**src/rtl/muladd_seq_pkg.sv**
```systemverilog
// Shared types and default widths for the MULADD dot-product sequencer.
package muladd_seq_pkg;

  localparam int DEF_OP_W  = 8;
  localparam int DEF_ACC_W = 20;
  localparam int DEF_LEN_W = 8;

  typedef enum logic [1:0] {
    ST_IDLE  = 2'd0,
    ST_RUN   = 2'd1,
    ST_DRAIN = 2'd2,
    ST_DONE  = 2'd3
  } state_t;

endpackage

```
**src/rtl/muladd_seq_wdog.sv**
```systemverilog
// Idle-cycle watchdog for the RUN state: expires after TIMEOUT consecutive
// active cycles without a kick. Used only when MULADD_DOT_SEQ_TIMEOUT_EN is defined.
module muladd_seq_wdog #(
  parameter int TIMEOUT = 255
) (
  input  logic UserCLK,
  input  logic rst_n,
  input  logic active,
  input  logic kick,
  output logic expired
);

  localparam int CNT_W = $clog2(TIMEOUT + 1);

  logic [CNT_W-1:0] idle_cnt_reg;

  // Expiry fires during the TIMEOUT-th idle cycle so the sequencer leaves RUN on that edge.
  assign expired = active && !kick && (idle_cnt_reg == CNT_W'(TIMEOUT - 1));

  always_ff @(posedge UserCLK or negedge rst_n) begin
    if (!rst_n) begin
      idle_cnt_reg <= '0;
    end else if (!active || kick) begin
      idle_cnt_reg <= '0;
    end else if (!expired) begin
      idle_cnt_reg <= idle_cnt_reg + CNT_W'(1);
    end
  end

endmodule

```
**src/rtl/muladd_dot_seq.sv**
```systemverilog
// Dot-product sequencer driving an external MULADD (A_reg=0, B_reg=0, ACC=1, ACCout=1).
// Optional RUN timeout with error flag when MULADD_DOT_SEQ_TIMEOUT_EN is defined.
module muladd_dot_seq
  import muladd_seq_pkg::*;
#(
  parameter int OP_W    = DEF_OP_W,
  parameter int ACC_W   = DEF_ACC_W,
  parameter int LEN_W   = DEF_LEN_W,
  parameter int MAC_LAT = 1,
  parameter int TIMEOUT = 255
) (
  input  logic             UserCLK,
  input  logic             rst_n,
  input  logic             cmd_valid,
  output logic             cmd_ready,
  input  logic [LEN_W-1:0] cmd_len,
  input  logic             in_valid,
  output logic             in_ready,
  input  logic [OP_W-1:0]  in_a,
  input  logic [OP_W-1:0]  in_b,
  output logic             res_valid,
  input  logic             res_ready,
  output logic [ACC_W-1:0] res_data,
  output logic             res_err,
  output logic [OP_W-1:0]  mac_a,
  output logic [OP_W-1:0]  mac_b,
  output logic             mac_clr,
  input  logic [ACC_W-1:0] mac_q
);

  state_t           state_reg, state_next;
  logic [LEN_W-1:0] count_reg;
  logic [2:0]       drain_cnt_reg;
  logic [ACC_W-1:0] res_data_reg;
  logic             hs;
  logic             drain_last;
  logic             timeout_hit;

  assign hs         = in_valid && in_ready;
  assign drain_last = (drain_cnt_reg == 3'(MAC_LAT - 1));

  // Operands are zeroed outside a handshake so the accumulator adds nothing.
  assign mac_a    = hs ? in_a : '0;
  assign mac_b    = hs ? in_b : '0;
  assign res_data = res_data_reg;

`ifdef MULADD_DOT_SEQ_TIMEOUT_EN
  logic res_err_reg;

  muladd_seq_wdog #(
    .TIMEOUT (TIMEOUT)
  ) u_wdog (
    .UserCLK (UserCLK),
    .rst_n   (rst_n),
    .active  (state_reg == ST_RUN),
    .kick    (hs),
    .expired (timeout_hit)
  );

  always_ff @(posedge UserCLK or negedge rst_n) begin
    if (!rst_n) begin
      res_err_reg <= 1'b0;
    end else if (state_reg == ST_IDLE && cmd_valid) begin
      res_err_reg <= 1'b0;
    end else if (state_reg == ST_RUN && timeout_hit) begin
      res_err_reg <= 1'b1;
    end
  end

  assign res_err = res_err_reg;
`else
  assign timeout_hit = 1'b0;
  assign res_err     = 1'b0;
`endif

  always_ff @(posedge UserCLK or negedge rst_n) begin
    if (!rst_n) begin
      state_reg <= ST_IDLE;
    end else begin
      state_reg <= state_next;
    end
  end

  always_comb begin
    state_next = state_reg;
    case (state_reg)
      ST_IDLE: begin
        if (cmd_valid) begin
          state_next = (cmd_len != '0) ? ST_RUN : ST_DRAIN;
        end
      end
      ST_RUN: begin
        if ((hs && count_reg == LEN_W'(1)) || timeout_hit) begin
          state_next = ST_DRAIN;
        end
      end
      ST_DRAIN: begin
        if (drain_last) begin
          state_next = ST_DONE;
        end
      end
      ST_DONE: begin
        if (res_ready) begin
          state_next = ST_IDLE;
        end
      end
      default: state_next = ST_IDLE;
    endcase
  end

  always_comb begin
    cmd_ready = 1'b0;
    in_ready  = 1'b0;
    res_valid = 1'b0;
    mac_clr   = 1'b0;
    case (state_reg)
      ST_IDLE: begin
        cmd_ready = 1'b1;
        mac_clr   = 1'b1;
      end
      ST_RUN:  in_ready  = 1'b1;
      ST_DONE: res_valid = 1'b1;
      default: ;
    endcase
  end

  // Remaining-pair count, drain timer and result capture.
  always_ff @(posedge UserCLK or negedge rst_n) begin
    if (!rst_n) begin
      count_reg     <= '0;
      drain_cnt_reg <= '0;
      res_data_reg  <= '0;
    end else begin
      if (state_reg == ST_IDLE && cmd_valid) begin
        count_reg <= cmd_len;
      end else if (hs) begin
        count_reg <= count_reg - LEN_W'(1);
      end

      if (state_reg == ST_DRAIN) begin
        drain_cnt_reg <= drain_cnt_reg + 3'd1;
      end else begin
        drain_cnt_reg <= '0;
      end

      if (state_reg == ST_DRAIN && drain_last) begin
        res_data_reg <= mac_q;
      end
    end
  end

endmodule

```
**config.mk**
```make
export PLATFORM = ihp-sg13g2
export DESIGN_NAME = muladd_dot_seq
export DESIGN_NICKNAME = d
export VERILOG_FILES = /design/src/rtl/muladd_seq_pkg.sv /design/src/rtl/muladd_seq_wdog.sv /design/src/rtl/muladd_dot_seq.sv
export SDC_FILE = /design/constraint.sdc
export NUM_CORES = 1
export LEC_CHECK = 0
export ABC_AREA = 1
export BUFFER_PORTS_ARGS = -buffer_cell sg13g2_buf_2
export CORE_UTILIZATION = 43
export CTS_BUF_LIST = sg13g2_buf_16
export CTS_CLUSTER_DIAMETER = 120
export DETAILED_ROUTE_END_ITERATION = 8
export GPL_TIMING_DRIVEN = 0
export HOLD_SLACK_MARGIN = 0.15
export PLACE_DENSITY = 0.88
export SLEW_MARGIN = 10
export SYNTH_ARGS = -nofsm -noshare
export SYNTH_HDL_FRONTEND = slang
export SYNTH_HIERARCHICAL = 1
export SYNTH_SLANG_ARGS = --single-unit
```
**constraint.sdc**
```tcl
create_clock -name UserCLK -period 0.95 [get_ports UserCLK]
set_input_delay 0.19 -clock UserCLK [delete_from_list [all_inputs] [get_ports UserCLK]]
set_output_delay 0.19 -clock UserCLK [all_outputs]
set_load 0.005 [all_outputs]
```
==> metrics, run 1 <==
Seq pwr share=38.3%; Least-Margin Pin Slew=276 ps; cells after synthesis=174; n_diodes=0; CTS max path bufs=2; placed cell count=between 200 and 300; register area share after synthesis=52.3%; r2r endpoint=count_reg[0]$_DFFE_PN0P_; die height=120 um; core area=0.00703 sq mm; Syn Area/Cell=17.8 sq um; wire per inst=31.5 um; final count of negative-setup-slack endpoints=47; Arrival @ worst endpoint=1000 ps; Net Sw Power=between 0.002 and 0.0025 W; run status=complete, but fails checks; Tot Pwr=0.00825 W; Remaining DRCs=0; number of global-route vias before repair=1,728; pre-CTS setup slack=-516 ps; final net count=360; CP max FO=8; clock-pin slew on the worst setup and hold paths=~20 ps; Syn Std Cell Area=0.00309 sq mm; unrepaired setup endpoints after global routing=true; first-pass GRT wire length=12.5 mm; Final Max Slew Viols=0; final setup margin=-238 ps; Worst Hold Class=input pin to register; Power Density=1670 mW/mm^2; top sig layer=Metal5; final wirelength=between 9 and 10 mm; initial antenna violation count=0; Yosys top cell area share=52.3%; Combinational Power Share=38.1%; Clock Sinks=33; peak supply drop=14,300 uV; Hold Path Sink=res_data[18]$_DFFE_PN0P_; first-pass detailed-route iteration total=4; DR WL Metal4=about 600 um; Synth-to-Final Area Change=59.6%; # hold bufs at CTS=0; Root Driver=buf_16; clock share of power=23.6%; # rows=22; detailed-route via count=between 1,500 and 2,000; Final Critical Period=1190 ps; worst reg2reg path depth=10; WL Metal3=around 3.2 mm; Placed Area=0.00397 sq mm; H-Tree Depth=3; max-fanout violation count=0; Synth area leader=dfrbpq_1; DRT antenna net count=0; GRT overflow=0; vias per cell=5.91; fin crit share=125%; Skew-Pair Late Insertion Delay=160 ps; failing checks=setup timing; CTS buffer count=9; CP required=760 ps; num ports=90; pin count of the biggest net entering global routing=9; port bufs=88; DRT iter0 DRCs=196; Net Sw Frac=27.2%; cell internal pwr=around 0.0060 W; Die W=120 um; Final Wtd Congestion=0.501; Hold Path Stages=2; top cells by area, synth=dfrbpq_1 52%, mux2_1 12%, nand2_1 5.9%, nor2b_1 5.0%, buf_8 3.8%; CP Capture Type=output pin; number of flip-flops in the largest register=20; ys flop type=dfrbpq_1; Layout Cells excl Fill=about 320; Hold Crit Start=mac_q[18]; die footprint=around 0.014 sq mm; most common cell in the netlist=dfrbpq_1; Layout fillers=291; Initial Util=44.0%; share of cells above drive strength 1=46.5%; CP Class=register to output pin; Hold Vio Cnt, Final=0; most frequent cells after synthesis=33 x dfrbpq_1, 25 x nand2_1, 20 x mux2_1; design area=0.00494 sq mm; Static Leak=roughly 190 nW; flop2flop setup slack=-230 ps; DP HPWL=5.71 mm; CTS tree=done; Yosys reg bits=33; Slew HR=between 80% and 90%; Max Clk Rate=841 MHz; Worst setup SP type=register; Crit Reg-Reg Startpoint=state_reg[0]$_DFFE_PN0P_; Metal2 Wirelength=around 6.2 mm; Tap Count=0; clock skew=2.14 ps; GRT Total Usage=8.27%; count of cell types in the netlist=27; YS warnings=3; Synthesized Nets=223; max_cap viols=0
placed cells by master, fill, tap and decap left out, types with 2 or more instances in the layout:
cell,synthesis,routed
buf_1,2,27
nand3_1,9,9
a21oi_2,1,3
nor2_1,14,8
nor2_2,2,8
inv_1,12,18
o21ai_1,6,6
dfrbpq_1,33,31
nand2b_1,2,2
nor2b_2,0,4
buf_16,0,13
nor2b_1,17,13
nand2_2,1,7
nor3_1,3,3
dfrbpq_2,0,2
nand2_1,25,19
buf_8,5,10
xnor2_1,2,2
inv_2,2,3
buf_2,0,91
a22oi_1,4,4
mux2_1,20,20
a21oi_1,6,4
through the flow:
step,hold slack [ps],setup TNS (ps),utilization (%)
floorplan,249,0,-
global placement,269,-2680,55.4
detailed placement,266,-11390,56.5
CTS,216,-5270,67.3
global route,219,-6850,70.2
finish,226,-4720,70.2
how the worst max path moves through the flow:
stage	startpoint	cells past startpoint	end
after floorplan	state_reg[0]$_DFFE_PN0P_	6	mac_a[4]
after global placement	in_valid	8	mac_b[0]
after detailed placement	in_valid	10	mac_b[6]
after CTS	state_reg[0]$_DFFE_PN0P_	9	mac_b[5]
after global routing	state_reg[0]$_DFFE_PN0P_	10	count_reg[0]$_DFFE_PN0P_
final	state_reg[0]$_DFFE_PN0P_	8	mac_b[5]
what timing repair did:
action,CTS,global route
endpoints found under the setup margin,43,45
setup buffers,27,15
gates resized for setup,22,36
cloned,0,0
pin swaps,4,10
power by group through the flow:
stage                     Clock, W  Sequential (W)  Combinational (W)
after floorplan                  0         0.00308            0.00133
after global placement           0         0.00310            0.00204
after detailed placement         0         0.00312            0.00214
after CTS                  0.00193         0.00311            0.00254
after global routing       0.00201         0.00321            0.00337
final                      0.00194         0.00316            0.00315
kinds of logic (layout without fill, tap and decap cells):
group	count (synthesis)	after routing	share of synthesized area [%]
simple gates	77	77	21.3
buf+inv	22	164	7.22
xor+xnor	3	3	1.41
mux	20	20	11.7
other cells	1	1	0.235
compound gates	18	18	5.81
flops	33	33	52.3
critical path, stage by stage (launching register included):
cell and delay [ps]:
dfrbpq_2 200, inv_4 30, nor3_2 140, inv_2 70, buf_8 90, buf_16 70, buf_16 70, nor2b_1 70
buf_2 100
cell type report:
class                           instances  area [sq um]  share of cell area (%)
Sequential cell                        33          1620                    32.8
Multi-Input combinational cell        118          1320                    26.7
Timing Repair Buffer                  128          1350                    27.3
Tie cell                                1          7.26                   0.147
Clock buffer                            9           408                    8.27
Buffer                                  5           107                    2.17
Clock inverter                          7          38.1                   0.772
Inverter                               15          92.5                    1.87
per-layer routing:
metal | vias up | track usage, %
Metal3 | 85 | 10.2
Metal5 | - | 0
Metal2 | 911 | 24.5
Metal1 | 870 | -
Metal4 | 2 | 0.300
Power figures use the tool's default switching activity.
==> run 2, diff against run 1 <==
CAP_MARGIN = 20   (was default)
SKIP_CTS_REPAIR_TIMING = 1   (was default)
==> run 2 against run 1 <==
  * The run still ends with setup timing unresolved
  * Register-to-register slack improved by 20 ps
  * Non-clock buffer count fell by 14
  * Critical path depth grew 1
  * Cell count shrank 4.4%
  * Sequential share of layout area increased by 2.1 points
  * Sequential cell count unchanged
  * Utilization shrank 4.2 points
  * Clock power about the same
  * Cell area fell by 6.0%
  * Power is 9.4% lower
  * Worst setup slack got worse by 100 ps
==> metrics, run 2 (synthesis gave the netlist of run 1 again) <==
final net count=346; final count of negative-setup-slack endpoints=42; final setup margin=-343 ps; Initial Util=between 40% and 50%; GRT overflow=0; peak supply drop=16,800 uV; Root Driver=buf_16; number of buffers and inverters on the critical path=7; CTS buffer count=9; core area=0.00703 sq mm; first-pass GRT wire length=around 11 mm; Tap Count=0; Crit Reg-Reg Startpoint=state_reg[0]$_DFFE_PN0P_; Final Wtd Congestion=between 0.5 and 0.6; n_diodes=0; clock-pin slew on the worst setup and hold paths=about 20 ps; CP Capture Type=output pin; flop2flop setup slack=-210 ps; run status=complete, but fails checks; CP required=760 ps; CTS max path bufs=2; DRT antenna net count=0; Clock Sinks=33; most used cell, CP=buf_16; max_cap viols=0; Crit path largest cell delay=200 ps; Hold Crit Start=mac_q[0]; Final Critical Period=1290 ps; Hold Path Sink=res_data[0]$_DFFE_PN0P_; unrepaired setup endpoints after global routing=true; first-pass detailed-route iteration total=4; Metal2 Resource Use GR=approximately a fifth; max-fanout violation count=0; Worst setup SP type=register; num ports=90; Die W=120 um; Skew-Pair Late Insertion Delay=160 ps; number of global-route vias before repair=roughly 1,600; number of flip-flops in the largest register=20; pin count of the biggest net entering global routing=9; cell chain of the critical path=inv_4, nor3_2, inv_2, buf_8, buf_16, buf_16, buf_16, nor2b_1, buf_2; # rows=22; CTS tree=done; worst reg2reg path depth=8; CP Class=register to output pin; Arrival @ worst endpoint=about 1100 ps; Hold Vio Cnt, Final=0; failing checks=setup timing; GRT Total Usage=under 10%; fin crit share=136%; Hold Path Stages=2; wire per inst=~26 um; share of cells above drive strength 1=41.4%; Tot Pwr=0.00747 W; H-Tree Depth=3; CP max FO=8; die height=120 um; Power Density=1610 mW/mm^2; r2r endpoint=count_reg[4]$_DFFE_PN0P_; Largest delay share family, worst path=buffers and inverters; DP HPWL=5.71 mm; initial antenna violation count=0; setup TNS=-7940 ps; commonest non-fill, non-tap cells in the layout=92 x buf_2, 31 x dfrbpq_1, 25 x nand2_1, 20 x mux2_1, 20 x buf_1; Synth-to-Final Area Change=50.0%; Metal3 usage=under 10%; GR peak layer=Metal2; DRT iter0 DRCs=202; Static Leak=about 200 nW; Metal4 global-route usage=0.133%; Max Clk Rate=774 MHz; Remaining DRCs=0; vias per cell=5.35; commonest non-fill, non-tap cell in the layout=buf_2; Worst Hold Class=input pin to register; clock skew=3.02 ps; Final Max Slew Viols=0; die footprint=between 0.01 and 0.015 sq mm; port bufs=88; Slowest-stage cell, CP=dfrbpq_2; Least-Margin Pin Slew=approximately 240 ps; Slew HR=90.5%; detailed-route via count=1,617; final wirelength=roughly 7.8 mm
-- run 2: worst max-delay path by stage --
stage                              from        to  cells past startpoint
2_1_floorplan  state_reg[0]$_DFFE_PN0P_  mac_a[4]                      6
3_3_place_gp                   in_valid  mac_b[0]                      8
5_1_grt        state_reg[0]$_DFFE_PN0P_  mac_b[5]                      9
3_5_place_dp                   in_valid  mac_b[6]                     10
6_report       state_reg[0]$_DFFE_PN0P_  mac_b[5]                      9
4_1_cts        state_reg[0]$_DFFE_PN0P_  mac_b[6]                      9
-- run 2: cell type report --
cell class              instances  area, sq um
fillers                       315         2390
flip-flops and latches         33         1620
multi-input cells             118         1260
repair buffers                112         1060
clock buffers                   9          408
plain buffers                   7          154
inverters                      15         90.7
clock inverters                 7         38.1
tie cells                       1         7.26
-- run 2: power by group --
group | internal, W | total [W] | switching (W)
sequential | 0.00283 | 0.00310 | 0.000273
clock | 0.00140 | 0.00191 | 0.000512
combinational | 0.00139 | 0.00246 | 0.00108
-- run 2: per-stage QoR --
stage / instance area [sq um] / utilization (%) / cells / setup slack [ps] / hold WS [ps]
CTS: 4420 / 62.9 / 289 / -648 / 216
global route: 4640 / 66.0 / 302 / -428 / 216
floorplan: 3090 / - / 174 / 31.5 / 249
global placement: 3890 / 55.4 / 262 / -184 / 269
finish: 4640 / 66.0 / 302 / -343 / 224
detailed placement: 3970 / 56.5 / 273 / -516 / 266
-- run 2: routing by layer --
metal	up-vias	routed length, um	part of all wire, %
Metal5	-	0	0
Metal4	0	300	3.8
Metal3	42	2680	34
Metal2	734	4850	62
Metal1	841	-	-
==> run 3, diff against run 2 <==
CORE_UTILIZATION = 33   (was 43)
PLACE_DENSITY = 0.73   (was 0.88)
==> run 3 against run 2 <==
  * The flow still finishes with violations (setup timing)
  * Cell area rose by 1.1%
  * Register-to-register slack improved by 70 ps
  * Sequential share of layout area fell by 0.35 points
  * Utilization fell by 15 points
  * Non-clock buffer count rose by 5
  * Worst setup slack improved by 100 ps
  * Global-route usage fell by 1.7 points
  * Largest power group unchanged
==> metrics, run 3 (synthesis gave the netlist of run 1 again) <==
run status=complete, but fails checks; failing checks=setup timing; Static Leak=312 nW; commonest non-fill, non-tap cells in the layout=89 x buf_2, 30 x dfrbpq_1, 26 x buf_1, 25 x nand2_1, 20 x mux2_1; n_diodes=0; clock-pin slew on the worst setup and hold paths=roughly 20 ps; Synth-to-Final Area Change=51.7%; port bufs=88; Final Wtd Congestion=0.485; multi-input logic area=0.00128 sq mm; DRT iter0 DRCs=71; final wirelength=slightly above 7 mm; wire per inst=between 20 and 25 um; CP Capture Type=output pin; Layout fillers=540; core area=0.00912 sq mm; Reg area=0.00162 sq mm; Least-Margin Pin Slew=about 250 ps; CP required=760 ps; Hold Vio Cnt, Final=0; DRT antenna net count=0; Die W=~130 um; first-pass GRT wire length=just over 10 mm; Skew-Pair Late Insertion Delay=160 ps; setup TNS=-4230 ps; peak supply drop=8400 uV; Worst setup SP type=register; number of flip-flops in the largest register=20; first-pass detailed-route iteration total=4; fin crit share=125%; CTS max path bufs=2; Layout Cells excl Fill=307; Root Driver=buf_16; commonest non-fill, non-tap cell in the layout=buf_2; Tap Count=0; max_cap viols=0; final setup margin=-242 ps; share of cells above drive strength 1=between 40 and 50%; Initial Util=33.9%; vias per cell=4.93; CP Class=register to output pin; Max Clk Rate=839 MHz; final net count=351; Arrival @ worst endpoint=1000 ps; clock skew=2.13 ps; CP max FO=8; pin count of the biggest net entering global routing=9; GRT overflow=0; initial antenna violation count=0; H-Tree Depth=3; Slew HR=90.1%; # rows=25; max-fanout violation count=0; Remaining DRCs=0; unrepaired setup endpoints after global routing=true; detailed-route via count=1,515; DP HPWL=5.62 mm; Final Critical Period=1190 ps; CTS tree=done; GRT Total Usage=5.43%; number of global-route vias before repair=between 1,500 and 2,000; num ports=90; Clock Sinks=33; die footprint=0.0174 sq mm; final count of negative-setup-slack endpoints=24; Power Density=1590 mW/mm^2; placed cell count=273; die height=between 100 and 150 um; Worst Hold Class=input pin to register; Final Max Slew Viols=0; CTS buffer count=9
==> run 3: cell count changes in the layout (fill, tap and decap cells not counted), sizes merged <==
cell | previous run | this run
buf | 128 | 133
==> run 3: layer usage <==
layer	GRT usage, %	wire (um)
Metal5	0	0
Metal4	0	36
Metal3	7.13	2510
Metal2	15.7	4530
==> run 3: worst max-delay path: stages, from the launching register on <==
cell,delay [ps]
dfrbpq_2,200
inv_4,30
nor3_2,150
inv_2,80
buf_8,90
buf_16,70
buf_16,70
nor2b_1,50
buf_2,80
==> run 3: worst paths after layout <==
| check | cells after the start | start | slack [ps] | to |
|---|---|---|---|---|
| setup / recovery | 8 | state_reg[0]$_DFFE_PN0P_ | -240 | mac_b[2] |
| setup reg to reg | 8 | state_reg[0]$_DFFE_PN0P_ | -140 | count_reg[1]$_DFFE_PN0P_ |
| min in group asynchronous | 3 | rst_n | 490 | state_reg[1]$_DFFE_PN0P_ |
| max in group asynchronous | 4 | rst_n | 180 | res_data[17]$_DFFE_PN0P_ |
| hold reg to reg | 1 | drain_cnt_reg[0]$_DFF_PN0_ | 260 | drain_cnt_reg[0]$_DFF_PN0_ |
| hold / removal | 2 | mac_q[6] | 220 | res_data[6]$_DFFE_PN0P_ |
==> run 3: layout make-up <==
cell class / instances / share of cell area [%]
multi-input combinational: 118 / 27.3
sequential: 33 / 34.6
clock buffer: 9 / 8.70
inverter: 15 / 1.93
clock inverter: 7 / 0.812
timing repair buffer: 118 / 23.7
buffer: 6 / 2.79
tie: 1 / 0.155
==> run 3: stage by stage <==
stage               area [sq um]  setup WS [ps]  total power, W  util (%)  hold slack [ps]
floorplan                   3090           31.5         0.00441         -              249
global placement            3890           -193         0.00516      42.7              268
detailed placement          3970           -543         0.00525      43.6              278
CTS                         4420           -678         0.00719      48.5              211
global route                4690           -287         0.00783      51.4              209
finish                      4690           -242         0.00744      51.4              222
==> run 3: power by group <==
part           total [W]  internal [W]  switching (W)
clock            0.00191       0.00139       0.000512
combinational    0.00243       0.00144       0.000992
sequential       0.00310       0.00283       0.000267
total            0.00744       0.00567        0.00177
